`src/rtl/par_checking_sink_if.sv`:
```
// Local-port link between a NoC router's tx_l port and the checking sink.
//   data  : flit {hdr, payload, addr}, addr in the low `ADDR_SZ bits
//   valid : data is valid this cycle
//   busy  : sink refuses; a transfer happens on posedge when valid && !busy
// Modports: master (router side drives data/valid), slave (sink drives busy).

`ifndef HDR_SZ
`define HDR_SZ 2
`endif
`ifndef PL_SZ
`define PL_SZ 16
`endif
`ifndef ADDR_SZ
`define ADDR_SZ 3
`endif
`ifndef NUM_NODES
`define NUM_NODES 8
`endif

interface par_checking_sink_if;
  localparam int unsigned FlitW = `HDR_SZ + `PL_SZ + `ADDR_SZ;

  logic [FlitW-1:0] data;
  logic             valid;
  logic             busy;

  modport master (output data, output valid, input busy);
  modport slave  (input data, input valid, output busy);
endinterface

```
`src/rtl/par_checking_sink.sv`:
```
// par_checking_sink: local-port receiver/checker for one NoC node.
// Buffers incoming flits in a small FIFO, drains them at a rate throttled by an LFSR against
// SINK_HOSP, and checks each popped flit's destination address and per-source sequence number.
//
// Parameters:
//   ID          node address compared against the flit addr field
//   SINK_HOSP   drain hospitality 0-255; pop allowed when lfsr < SINK_HOSP (255 = always)
//   FIFO_DEPTH  buffer entries, power of 2, >= 2
//   SEQ_W       sequence-number width, taken from payload[SEQ_W-1:0]
// Ports:
//   clk           node clock
//   reset         asynchronous, active-low
//   link          slave side of par_checking_sink_if (data, valid in; busy out)
//   rx_cnt        flits popped and checked (saturating)
//   addr_err_cnt  popped flits whose addr != ID (saturating)
//   seq_err_cnt   popped flits with an unexpected sequence number (saturating)
//   overflow      sticky; a write was attempted while the FIFO was full
// Configuration macro:
//   SINK_SEQ_CHECK_EN  when defined, the per-source expected-sequence table is built and
//                      seq_err_cnt is live; otherwise seq_err_cnt is tied to zero.

`ifndef HDR_SZ
`define HDR_SZ 2
`endif
`ifndef PL_SZ
`define PL_SZ 16
`endif
`ifndef ADDR_SZ
`define ADDR_SZ 3
`endif
`ifndef NUM_NODES
`define NUM_NODES 8
`endif

module par_checking_sink #(
  parameter int unsigned ID         = 0,
  parameter int unsigned SINK_HOSP  = 255,
  parameter int unsigned FIFO_DEPTH = 4,
  parameter int unsigned SEQ_W      = 4
) (
  input  logic                 clk,
  input  logic                 reset,
  par_checking_sink_if.slave   link,
  output logic [15:0]          rx_cnt,
  output logic [15:0]          addr_err_cnt,
  output logic [15:0]          seq_err_cnt,
  output logic                 overflow
);

  localparam int unsigned FlitW = `HDR_SZ + `PL_SZ + `ADDR_SZ;
  localparam int unsigned PtrW  = $clog2(FIFO_DEPTH);
  localparam int unsigned CntW  = PtrW + 1;

  typedef enum logic [1:0] {StIdle, StCheck, StHold} state_e;

  function automatic logic [15:0] sat_inc(input logic [15:0] v);
    return (v == 16'hFFFF) ? v : v + 16'd1;
  endfunction

  // ---------------------------------------------------------------------------------------------
  // Storage and state
  // ---------------------------------------------------------------------------------------------
  logic [FlitW-1:0] fifo_q [FIFO_DEPTH];
  logic [PtrW-1:0]  wr_ptr_q, wr_ptr_d;
  logic [PtrW-1:0]  rd_ptr_q, rd_ptr_d;
  logic [CntW-1:0]  count_q, count_d;
  logic             rst_q;
  logic [7:0]       lfsr_q, lfsr_d;
  state_e           state_q, state_d;
  logic [15:0]      rx_cnt_q, rx_cnt_d;
  logic [15:0]      addr_err_q, addr_err_d;
  logic             overflow_q, overflow_d;

  logic full, empty, push, pop, may_pop;
  logic [FlitW-1:0]    head;
  logic [`ADDR_SZ-1:0] head_addr;
  logic [`PL_SZ-1:0]   head_pl;

  assign full  = (count_q == CntW'(FIFO_DEPTH));
  assign empty = (count_q == '0);

  // rst_q keeps busy high for the first cycle after reset release.
  assign link.busy = full | rst_q;
  assign push      = link.valid & ~link.busy;

  assign head      = fifo_q[rd_ptr_q];
  assign head_addr = head[`ADDR_SZ-1:0];
  assign head_pl   = head[`ADDR_SZ +: `PL_SZ];

  // Fibonacci LFSR, polynomial x^8 + x^6 + x^5 + x^4 + 1.
  assign lfsr_d  = {lfsr_q[6:0], lfsr_q[7] ^ lfsr_q[5] ^ lfsr_q[4] ^ lfsr_q[3]};
  assign may_pop = (SINK_HOSP == 255) || (32'(lfsr_q) < SINK_HOSP);

  // ---------------------------------------------------------------------------------------------
  // Drain FSM
  // ---------------------------------------------------------------------------------------------
  always_ff @(posedge clk or negedge reset) begin
    if (!reset) begin
      state_q <= StIdle;
    end else begin
      state_q <= state_d;
    end
  end

  always_comb begin
    state_d = state_q;
    unique case (state_q)
      StIdle: begin
        if (!empty) state_d = StCheck;
      end
      StCheck: begin
        if (may_pop) begin
          // Stay in StCheck while work remains so back-to-back flits drain at 1/cycle.
          state_d = (count_q == CntW'(1) && !push) ? StIdle : StCheck;
        end else begin
          state_d = StHold;
        end
      end
      StHold: begin
        state_d = StCheck;
      end
      default: state_d = StIdle;
    endcase
  end

  always_comb begin
    pop = 1'b0;
    if (state_q == StCheck && may_pop) pop = 1'b1;
  end

  // ---------------------------------------------------------------------------------------------
  // FIFO bookkeeping
  // ---------------------------------------------------------------------------------------------
  always_comb begin
    wr_ptr_d   = wr_ptr_q;
    rd_ptr_d   = rd_ptr_q;
    count_d    = count_q;
    overflow_d = overflow_q | (link.valid & full);
    if (push) wr_ptr_d = wr_ptr_q + PtrW'(1);
    if (pop)  rd_ptr_d = rd_ptr_q + PtrW'(1);
    unique case ({push, pop})
      2'b10:   count_d = count_q + CntW'(1);
      2'b01:   count_d = count_q - CntW'(1);
      default: count_d = count_q;
    endcase
  end

  always_ff @(posedge clk) begin
    if (push) fifo_q[wr_ptr_q] <= link.data;
  end

  always_ff @(posedge clk or negedge reset) begin
    if (!reset) begin
      wr_ptr_q   <= '0;
      rd_ptr_q   <= '0;
      count_q    <= '0;
      rst_q      <= 1'b1;
      lfsr_q     <= 8'hA5;
      rx_cnt_q   <= '0;
      addr_err_q <= '0;
      overflow_q <= 1'b0;
    end else begin
      wr_ptr_q   <= wr_ptr_d;
      rd_ptr_q   <= rd_ptr_d;
      count_q    <= count_d;
      rst_q      <= 1'b0;
      lfsr_q     <= lfsr_d;
      rx_cnt_q   <= rx_cnt_d;
      addr_err_q <= addr_err_d;
      overflow_q <= overflow_d;
    end
  end

  // ---------------------------------------------------------------------------------------------
  // Checking on pop
  // ---------------------------------------------------------------------------------------------
  always_comb begin
    rx_cnt_d   = rx_cnt_q;
    addr_err_d = addr_err_q;
    if (pop) begin
      rx_cnt_d = sat_inc(rx_cnt_q);
      if (head_addr != `ADDR_SZ'(ID)) addr_err_d = sat_inc(addr_err_q);
    end
  end

`ifdef SINK_SEQ_CHECK_EN
  logic [SEQ_W-1:0]    exp_q [`NUM_NODES];
  logic [SEQ_W-1:0]    exp_d [`NUM_NODES];
  logic [15:0]         seq_err_q, seq_err_d;
  logic [`ADDR_SZ-1:0] src;
  logic [SEQ_W-1:0]    seq;
  logic                src_ok;

  assign src    = head_pl[`PL_SZ-1 -: `ADDR_SZ];
  assign seq    = head_pl[SEQ_W-1:0];
  // Sources with no table entry are not sequence-checked.
  assign src_ok = (32'(src) < `NUM_NODES);

  always_comb begin
    exp_d     = exp_q;
    seq_err_d = seq_err_q;
    if (pop && src_ok) begin
      if (seq != exp_q[src]) seq_err_d = sat_inc(seq_err_q);
      // Resync to the received number so a single gap costs one error.
      exp_d[src] = seq + SEQ_W'(1);
    end
  end

  always_ff @(posedge clk or negedge reset) begin
    if (!reset) begin
      for (int i = 0; i < `NUM_NODES; i++) exp_q[i] <= '0;
      seq_err_q <= '0;
    end else begin
      exp_q     <= exp_d;
      seq_err_q <= seq_err_d;
    end
  end

  assign seq_err_cnt = seq_err_q;
`else
  assign seq_err_cnt = 16'd0;
`endif

  // Header and the middle payload bits carry nothing this block checks.
  logic unused_head;
  assign unused_head = ^head;

  assign rx_cnt       = rx_cnt_q;
  assign addr_err_cnt = addr_err_q;
  assign overflow     = overflow_q;

endmodule

```
`src/flat_wrapper.sv`:
```
// flat-port wrapper written by rule: the top's interface ports become plain ports
module par_checking_sink_flat 
#(
  parameter int unsigned ID         = 0,
  parameter int unsigned SINK_HOSP  = 255,
  parameter int unsigned FIFO_DEPTH = 4,
  parameter int unsigned SEQ_W      = 4
)
  (clk, reset, rx_cnt, addr_err_cnt, seq_err_cnt, overflow, link_data, link_valid, link_busy);
  par_checking_sink_if link_i ();
  input  logic clk;
  input  logic reset;
  output logic [15:0] rx_cnt;
  output logic [15:0] addr_err_cnt;
  output logic [15:0] seq_err_cnt;
  output logic overflow;
  input wire logic [$bits(link_i.data)-1:0] link_data;
  input wire logic [$bits(link_i.valid)-1:0] link_valid;
  output wire logic [$bits(link_i.busy)-1:0] link_busy;
  assign link_i.data = link_data;
  assign link_i.valid = link_valid;
  assign link_busy = link_i.busy;
  par_checking_sink #(.ID(ID), .SINK_HOSP(SINK_HOSP), .FIFO_DEPTH(FIFO_DEPTH), .SEQ_W(SEQ_W)) u_core (.clk(clk), .reset(reset), .link(link_i), .rx_cnt(rx_cnt), .addr_err_cnt(addr_err_cnt), .seq_err_cnt(seq_err_cnt), .overflow(overflow));
endmodule
```
`config.mk`:
```
export PLATFORM = ihp-sg13g2
export DESIGN_NAME = par_checking_sink_flat
export DESIGN_NICKNAME = d
export VERILOG_FILES = /design/src/rtl/par_checking_sink_if.sv /design/src/rtl/par_checking_sink.sv /design/src/flat_wrapper.sv
export SDC_FILE = /design/constraint.sdc
export NUM_CORES = 1
export LEC_CHECK = 0
export BUFFER_PORTS_ARGS = -buffer_cell sg13g2_buf_2
export CAP_MARGIN = 20
export CORE_AREA = 20 20 114 117
export CTS_BUF_LIST = sg13g2_buf_2
export DETAILED_ROUTE_END_ITERATION = 6
export DIE_AREA = 0 0 134 137
export PLACE_DENSITY = 0.81
export SYNTH_ARGS = -nofsm -noshare
export SYNTH_HDL_FRONTEND = slang
export SYNTH_SLANG_ARGS = --single-unit
```
`constraint.sdc`:
```
create_clock -name clk -period 1.8 [get_ports clk]
set_clock_uncertainty 0.2 [all_clocks]
set_input_delay 0.18 -clock clk [delete_from_list [all_inputs] [get_ports clk]]
set_output_delay 0.18 -clock clk [all_outputs]
set_load 0.005 [all_outputs]
```
* Word-level counts from Yosys, hierarchy flattened
Memories as Yosys holds them, arrays and structs flattened. Index checks and enable logic that the tools add are counted.
Cells by class: add/subtract/negate cells 6, bitwise logic cells 7, reductions and logical operators 8, eq/ne operators 9, muxes and demuxes 7
Operators with widths (count):
- adder 16 x 1 -> 16 bit (second input constant) | 2
- == test 16 bit (second input constant) | 2
- case mux 2 bit (3 select lines) | 1
- case mux 3 bit (2 select lines) | 1
- adder 2 x 1 -> 2 bit (second input constant) | 2
- == test 2 x 1 -> 1 bit (second input constant) | 2
- == test 2 bit (second input constant) | 2
- two-way mux 1 bit | 4
- adder 3 x 1 -> 3 bit (second input constant) | 1
- == test 3 x 1 -> 1 bit (second input constant) | 1
- == test 3 bit (second input constant) | 1
- zero test 3 bit | 1
- inverter 1 bit | 3
- AND reduction 3 bit | 1
- nonzero test 3 bit | 1
- subtractor 3 x 1 -> 3 bit (second input constant) | 1
- AND 1 bit | 2
- zero test 2 bit | 1
- two-way mux 2 bit | 1
- inequality test 2 bit (second input constant) | 1
- OR 1 bit | 2
- AND reduction 2 bit | 1
- nonzero test 2 bit | 1
- logical AND 1 bit | 1
- zero test 1 bit | 1
Word-level totals: RAM bits 84, output and inout bits 50, input port bits 24, memories 1, bits in registers 43, word-level logic and storage cells 46
Memories:
- u_core.fifo_q | words 4, bits a word 21, rd ports 1, clocked after memory_dff 0, write ports 1, RTL line par_checking_sink.sv:63 | logic [FlitW-1:0] fifo_q [FIFO_DEPTH];

* Logic depth before layout (Yosys ltp)
Gate-level depths: netlist (run 1).
depth in word-level cells 8, depth in mapped cells 6, gate-level depth less buffers 5

* Least setup slack after synthesis (run 1)
Ideal clock, no wire load.
kind register to register, start point reg u_core.rx_cnt_q[1], in the netlist u_core.rx_cnt[1], end point reg u_core.rx_cnt_q[14], in the netlist u_core.rx_cnt[14], path buffers 0, stages on the path, launching flop included 6, period minus slack after synthesis 1429 ps, library setup time 122 ps, data arrival time 1107 ps, data required time 1478 ps, path slack 371 ps, cells stage by stage dfrbpq_1 and4_2 nand3_1 nor3_2 and4_1 mux2_1
On the way: longest elaborated chain between the ends 3, elaborated cells between the ends (all ways) 4
RTL lines:
- from (decl) | RTL line par_checking_sink.sv:70 | logic [15:0] rx_cnt_q, rx_cnt_d;
- from (signal assigned) | RTL line par_checking_sink.sv:168 | rx_cnt_q <= rx_cnt_d;
- parallel branches: the longest is 3 deep, another holds adder 16 x 1 -> 16 bit
Parallel ways; which one is timed is not known. A chain may end at the register's enable or synchronous reset.

* Worst setup path after layout (run 1)
Same ends and word-level chain as after synthesis.

==> flow_summary.json, run 1 <==
{
  "status": "completed",
  "pin_count": 74,
  "drtIter0Drc": 67,
  "nFillCells": 435,
  "worst_pin_slew_ns": 0.304,
  "synth_most_common_cell": "dfrbpq_1",
  "crit_start": "u_core.rx_cnt[1]",
  "grt_max_degree": 9,
  "postCtsSetupBuffers": 0,
  "worstRegToRegCells": 5,
  "crit_buf_inv": 0,
  "crit_fanout": 5,
  "peakVddDrop_uv": 3710,
  "final_cell_count_no_fill": 319,
  "arrival_ns": 1.53,
  "yosys-top-cells-count": "dfrbpq_1, mux2_1, buf_1, nand3_1, nor2_1",
  "dr.pass1.iters": 4,
  "worst_hold_slack_ns": 0.103,
  "tap_cells": 0,
  "wl_metal4_microns": 119,
  "power_leakage_nw": 225,
  "cp_slowest_cell": "dfrbpq_1",
  "crit_path_start_kind": "register",
  "rows": 24,
  "period_share_pct": 87.7,
  "diodes": 0,
  "netlist_area_sq_um": 4620,
  "hp-class": "reg2reg",
  "cp-endpoint": "u_core.rx_cnt[14]",
  "die_w_microns": 134,
  "grt_pass1_vias": 1894,
  "routed_wl_microns": 7350,
  "synth_ff_type": "dfrbpq_1",
  "die_area_sq_um": 18400,
  "slew_violations": 0,
  "synth_top_cell_area_share_pct": 57.3,
  "drc": 0,
  "fin_util_pct": 62.4,
  "synthTopCellsByArea": "dfrbpq_1, mux2_1, nand3_1",
  "htree_levels": 3,
  "yosysWarnings": 1,
  "cts_tree": "done",
  "routabilityCongestion": 0.532,
  "cts_sinks": 54,
  "ys_types": 30,
  "powerDensity_nw_per_um2": 662,
  "timing.rr.end": "u_core.rx_cnt[14]",
  "grt-ovfl-total": 0,
  "syn_to_final_growth_pct": 14.7,
  "hold_viol_final": 0,
  "ant_nets": 0,
  "fin_crit_ns": 1.58,
  "yosysTopAreaCell": "dfrbpq_1",
  "cp_num_cells": 5,
  "cp_top_family": "simple AND/OR/NAND/NOR gates",
  "port-buffer-count": 39,
  "r2r_slack_ns": 0.22,
  "criticalPathCategory": "reg2reg",
  "placed_cells": 303,
  "die_height_microns": 137,
  "regArea_sq_um": 2650,
  "clockRootBuffer": "buf_2",
  "nNetsFinal": 343,
  "fp.coreArea_sq_um": 8490,
  "drv_fanout": 0,
  "dp_hpwl_microns": 5810,
  "path_clk_slew_ns": 0.08,
  "drive_gt1_share_pct": 16.0,
  "seq_area_frac_synth_pct": 57.3,
  "grt.total_usage_pct": 5.75,
  "cts_buffer_depth": 2,
  "numCtsBuffers": 9,
  "syn_area_per_cell_sq_um": 19.0,
  "viasPerCell": 5.66,
  "min_from": "u_core.overflow",
  "clk_latency_ns": 0.26,
  "regToRegStartpoint": "u_core.rx_cnt[1]",
  "cp.required_ns": 1.75,
  "multi_input_comb_area_sq_um": 1770,
  "crit_path_end_kind": "register",
  "tns_ns": 0,
  "total_power_mw": 3.51,
  "slew_headroom_pct": 87.9,
  "start_util_pct": 54.4,
  "rsz0062_at_grt": "false",
  "avgRoutedWirePerCell_microns": 23.1,
  "routed-wl-metal3_microns": 3390,
  "final-setup-viol-count": 0,
  "grt_pass1_wl_microns": 11700,
  "max_freq_mhz": 633,
  "cp_cell_sequence": "and4_2 > nand3_1 > nor3_2 > and4_1 > mux2_1",
  "vias": 1804,
  "maxCapViolCount": 0,
  "cpPeakStageDelay_ns": 0.26,
  "ys_ff_latch": 54,
  "synth_cells": 243,
  "antenna_found_initial": 0,
  "metal2Wirelength_microns": 3840
}
report_power, final:
group          total, mW  internal (mW)  switching [mW]
clock              0.335          0.103           0.232
combinational      0.794          0.426           0.368
sequential          2.38           2.16           0.213
worst register-to-register path: stages, from the launching register on:
cell and delay, ns:
dfrbpq_1 0.26, and4_2 0.22, nand3_1 0.19, nor3_2 0.21, and4_1 0.23, mux2_1 0.16
flip-flops by register name, indices dropped and copies added (netlist names):
name	count
u_core.count_q	3
u_core.rst_q	1
u_core.addr_err_cnt	16
u_core.rd_ptr_q	2
u_core.rx_cnt	16
u_core.state_q	1
u_core.overflow	1
u_core.fifo_q	12
u_core.wr_ptr_q	2
cell families after synthesis:
| group | Yosys count | share of synthesized area [%] |
|---|---|---|
| AOI/OAI and AO/OA | 24 | 5.15 |
| xor gates and xnor gates | 15 | 4.72 |
| buffers and inverters | 27 | 4.01 |
| DFF | 54 | 57.3 |
| muxes | 24 | 9.47 |
| other | 2 | 0.314 |
| and+or+nand+nor | 97 | 19.1 |
layer usage:
layer	part of all wire, %	GRT usage [%]	vias up
Metal2	52	13.8	783
Metal5	0.041	0	-
Metal4	1.6	0	2
Metal3	46	9.60	31
Metal1	-	-	988
worst min-delay path by stage:
stage / slack, ns / cells past startpoint / endpoint
2_1_floorplan: 0.06 / 1 / u_core.rd_ptr_q[0]
3_3_place_gp: 0.08 / 1 / u_core.overflow
3_5_place_dp: 0.09 / 2 / u_core.rx_cnt[3]
4_1_cts: 0.11 / 1 / u_core.addr_err_cnt[3]
5_1_grt: 0.12 / 1 / u_core.addr_err_cnt[3]
6_report: 0.10 / 1 / u_core.overflow
repair_timing:
action / 4_1_cts / 5_1_grt
hold buffers: 5 / 0
endpoints found under the hold margin: 18 / 0
resized for setup: 0 / 0
cell type report:
cell class	count	area share [%]
timing repair buffer	58	10.1
sequential	54	49.9
clock inverter	2	0.206
inverter	7	0.719
multi-input combinational	160	33.5
tie	29	3.97
clock buffer	9	1.54
per-stage QoR:
stage               worst slack, ns  instance area, sq um
finish                        0.221                  5300
global route                  0.124                  5300
CTS                           0.223                  5300
detailed placement            0.248                  5120
global placement              0.283                  5120
floorplan                     0.371                  4810
cell usage in the layout (no fill, tap or decap), types with 13 or more instances in the layout:
cell,n
a21oi_1,13
buf_2,48
nand3_1,18
mux2_1,23
dfrbpq_1,54
buf_1,14
nor2_1,17
nand2_1,16
tiehi,13
tielo,16
Note: power is estimated with default switching activity, not from simulation.
==> inputs of run 2 (changes only) <==
--- a/config.mk
+++ b/config.mk
@@ -5,13 +5,13 @@
 export SDC_FILE = /design/constraint.sdc
 export NUM_CORES = 1
 export LEC_CHECK = 0
-export BUFFER_PORTS_ARGS = -buffer_cell sg13g2_buf_2
 export CAP_MARGIN = 20
-export CORE_AREA = 20 20 114 117
+export CORE_AREA = 20 20 110 113
 export CTS_BUF_LIST = sg13g2_buf_2
 export DETAILED_ROUTE_END_ITERATION = 6
-export DIE_AREA = 0 0 134 137
-export PLACE_DENSITY = 0.81
+export DIE_AREA = 0 0 130 133
+export DONT_BUFFER_PORTS = 1
+export PLACE_DENSITY = 0.77
 export SYNTH_ARGS = -nofsm -noshare
 export SYNTH_HDL_FRONTEND = slang
 export SYNTH_SLANG_ARGS = --single-unit
==> constraint.sdc (replaced) <==
create_clock -name clk -period 1.8 [get_ports clk]
set_clock_uncertainty 0.2 [all_clocks]
set_input_delay 0.18 -clock clk [delete_from_list [all_inputs] [get_ports clk]]
set_output_delay 0.18 -clock clk [all_outputs]
set_load 0.05 [all_outputs]
==> run 2 against run 1 <==
  * Sequential power down 2%
  * Total power up 7.8%
  * Non-clock buffer count down 9
  * Hold slack worse by 0.0025 ns
  * Sequential share of layout area up 1.3 points
  * Combinational power up 40%
  * Clock power up 2%
  * Sequential cell count unchanged
  * Worst setup slack better by 0.047 ns
  * Die area down 5.8%
  * Via count down 1.3%
  * Fmax up 3.1%
  * Critical path type unchanged
  * Largest power group unchanged
  * Highest routed layer is now Metal4
==> flow_summary.json, run 2 (same netlist as run 1, synthesis figures left out) <==
{
  "status": "completed",
  "ant_nets": 0,
  "criticalPathCategory": "reg2reg",
  "grt_pass1_wl_microns": 11500,
  "rows": 23,
  "maxCapViolCount": 0,
  "die_area_sq_um": 17300,
  "diodes": 0,
  "slew_violations": 0,
  "hold_viol_final": 0,
  "cts_buffer_depth": 2,
  "cpPeakStageDelay_ns": 0.23,
  "dp_hpwl_microns": 5600,
  "path_clk_slew_ns": 0.07,
  "crit_fanout": 5,
  "arrival_ns": 1.48,
  "crit_path_end_kind": "register",
  "grt-ovfl-total": 0,
  "tap_cells": 0,
  "drc": 0,
  "port-buffer-count": 0,
  "grt_pass1_vias": 1811,
  "worst_pin_slew_ns": 0.327,
  "dr.pass1.iters": 4,
  "nFillCells": 384,
  "power_leakage_nw": 187,
  "cts_sinks": 54,
  "viasPerCell": 5.74,
  "cts_tree": "done",
  "clockRootBuffer": "buf_2",
  "slew_headroom_pct": 86.9,
  "crit_buf_inv": 0,
  "vias": 1780,
  "htree_levels": 3,
  "antenna_found_initial": 0,
  "tns_ns": 0,
  "postCtsSetupBuffers": 0,
  "avgRoutedWirePerCell_microns": 24.1,
  "worst_hold_slack_ns": 0.101,
  "cp_cell_sequence": "and4_2 > nand3_1 > nor3_2 > and4_1 > mux2_1",
  "start_util_pct": 59.2,
  "layout_common_cells": "dfrbpq_1, buf_1, mux2_1, nand3_1, nor2_1",
  "routed_wl_microns": 7480,
  "drv_fanout": 0,
  "numCtsBuffers": 9,
  "drive_gt1_share_pct": 3.87,
  "nNetsFinal": 334,
  "syn_to_final_growth_pct": 11.7,
  "drtIter0Drc": 79,
  "final-setup-viol-count": 0,
  "grt_max_degree": 43,
  "pin_count": 74,
  "peakVddDrop_uv": 5690,
  "powerDensity_nw_per_um2": 732,
  "grt.total_usage_pct": 5.96,
  "final_common_cell": "dfrbpq_1",
  "die_height_microns": 133,
  "clk_latency_ns": 0.26,
  "period_share_pct": 85.1,
  "hp-class": "reg2reg",
  "routabilityCongestion": 0.549,
  "cp_top_family": "simple AND/OR/NAND/NOR gates",
  "max_freq_mhz": 653,
  "cp_slowest_cell": "and4_1",
  "crit_path_start_kind": "register",
  "die_w_microns": 130,
  "fp.coreArea_sq_um": 7800,
  "fin_crit_ns": 1.53,
  "cp.required_ns": 1.75,
  "rsz0062_at_grt": "false"
}
==> run 2: cell count changes in the layout (fill, tap and decap cells not counted), sizes merged <==
cell,delta
buf,-9
==> run 2: final cells by class <==
cell class | count | area, sq um | share of cell area [%]
clock inverter | 2 | 10.9 | 0.211
tie | 29 | 210 | 4.08
sequential | 54 | 2650 | 51.3
multi-input combinational | 160 | 1770 | 34.4
inverter | 7 | 38.1 | 0.738
clock buffer | 9 | 81.6 | 1.58
timing repair buffer | 49 | 401 | 7.77
==> run 2: timing repair <==
action | CTS | global route
endpoints found under the hold margin | 61 | 0
hold buffers | 5 | 0
resized for setup | 0 | 0
==> run 2: metrics by stage <==
| stage | util (%) | setup WS, ns | power [mW] | std cells | instance area (sq um) |
|---|---|---|---|---|---|
| 2_1_floorplan | - | 0.175 | 3.21 | 270 | 4810 |
| 3_3_place_gp | 63.2 | 0.330 | 3.42 | 287 | 4940 |
| 3_5_place_dp | 63.2 | 0.296 | 3.46 | 287 | 4940 |
| 4_1_cts | 65.5 | 0.127 | 3.80 | 303 | 5110 |
| 5_1_grt | 66.1 | 0.186 | 3.94 | 310 | 5160 |
| 6_report | 66.1 | 0.268 | 3.78 | 310 | 5160 |
==> run 2: path summary, 6_finish.rpt <==
check / startpoint / slack, ns / endpoint / cells past startpoint
worst max-delay path: u_core.rx_cnt[3] / 0.27 / u_core.rx_cnt[14] / 5
worst min-delay path: u_core.rd_ptr_q[0] / 0.10 / u_core.rd_ptr_q[0] / 1
worst max register to register: u_core.rx_cnt[3] / 0.27 / u_core.rx_cnt[14] / 5
worst min register to register: u_core.rd_ptr_q[0] / 0.10 / u_core.rd_ptr_q[0] / 1
max in group asynchronous: reset / 0.56 / u_core.addr_err_cnt[15] / 3
min in group asynchronous: reset / 0.28 / u_core.addr_err_cnt[8] / 1
==> run 2: metal layers <==
| metal | wire length, microns | global-route usage (%) | vias to the layer above |
|---|---|---|---|
| Metal4 | 73 | 0 | 0 |
| Metal5 | 0 | 0 | - |
| Metal3 | 3580 | 9.66 | 14 |
| Metal2 | 3830 | 14.9 | 795 |
| Metal1 | - | - | 971 |
==> run 2: where the power goes <==
group,switching (mW),internal [mW]
clock network,0.239,0.103
registers,0.170,2.16
logic,0.720,0.387
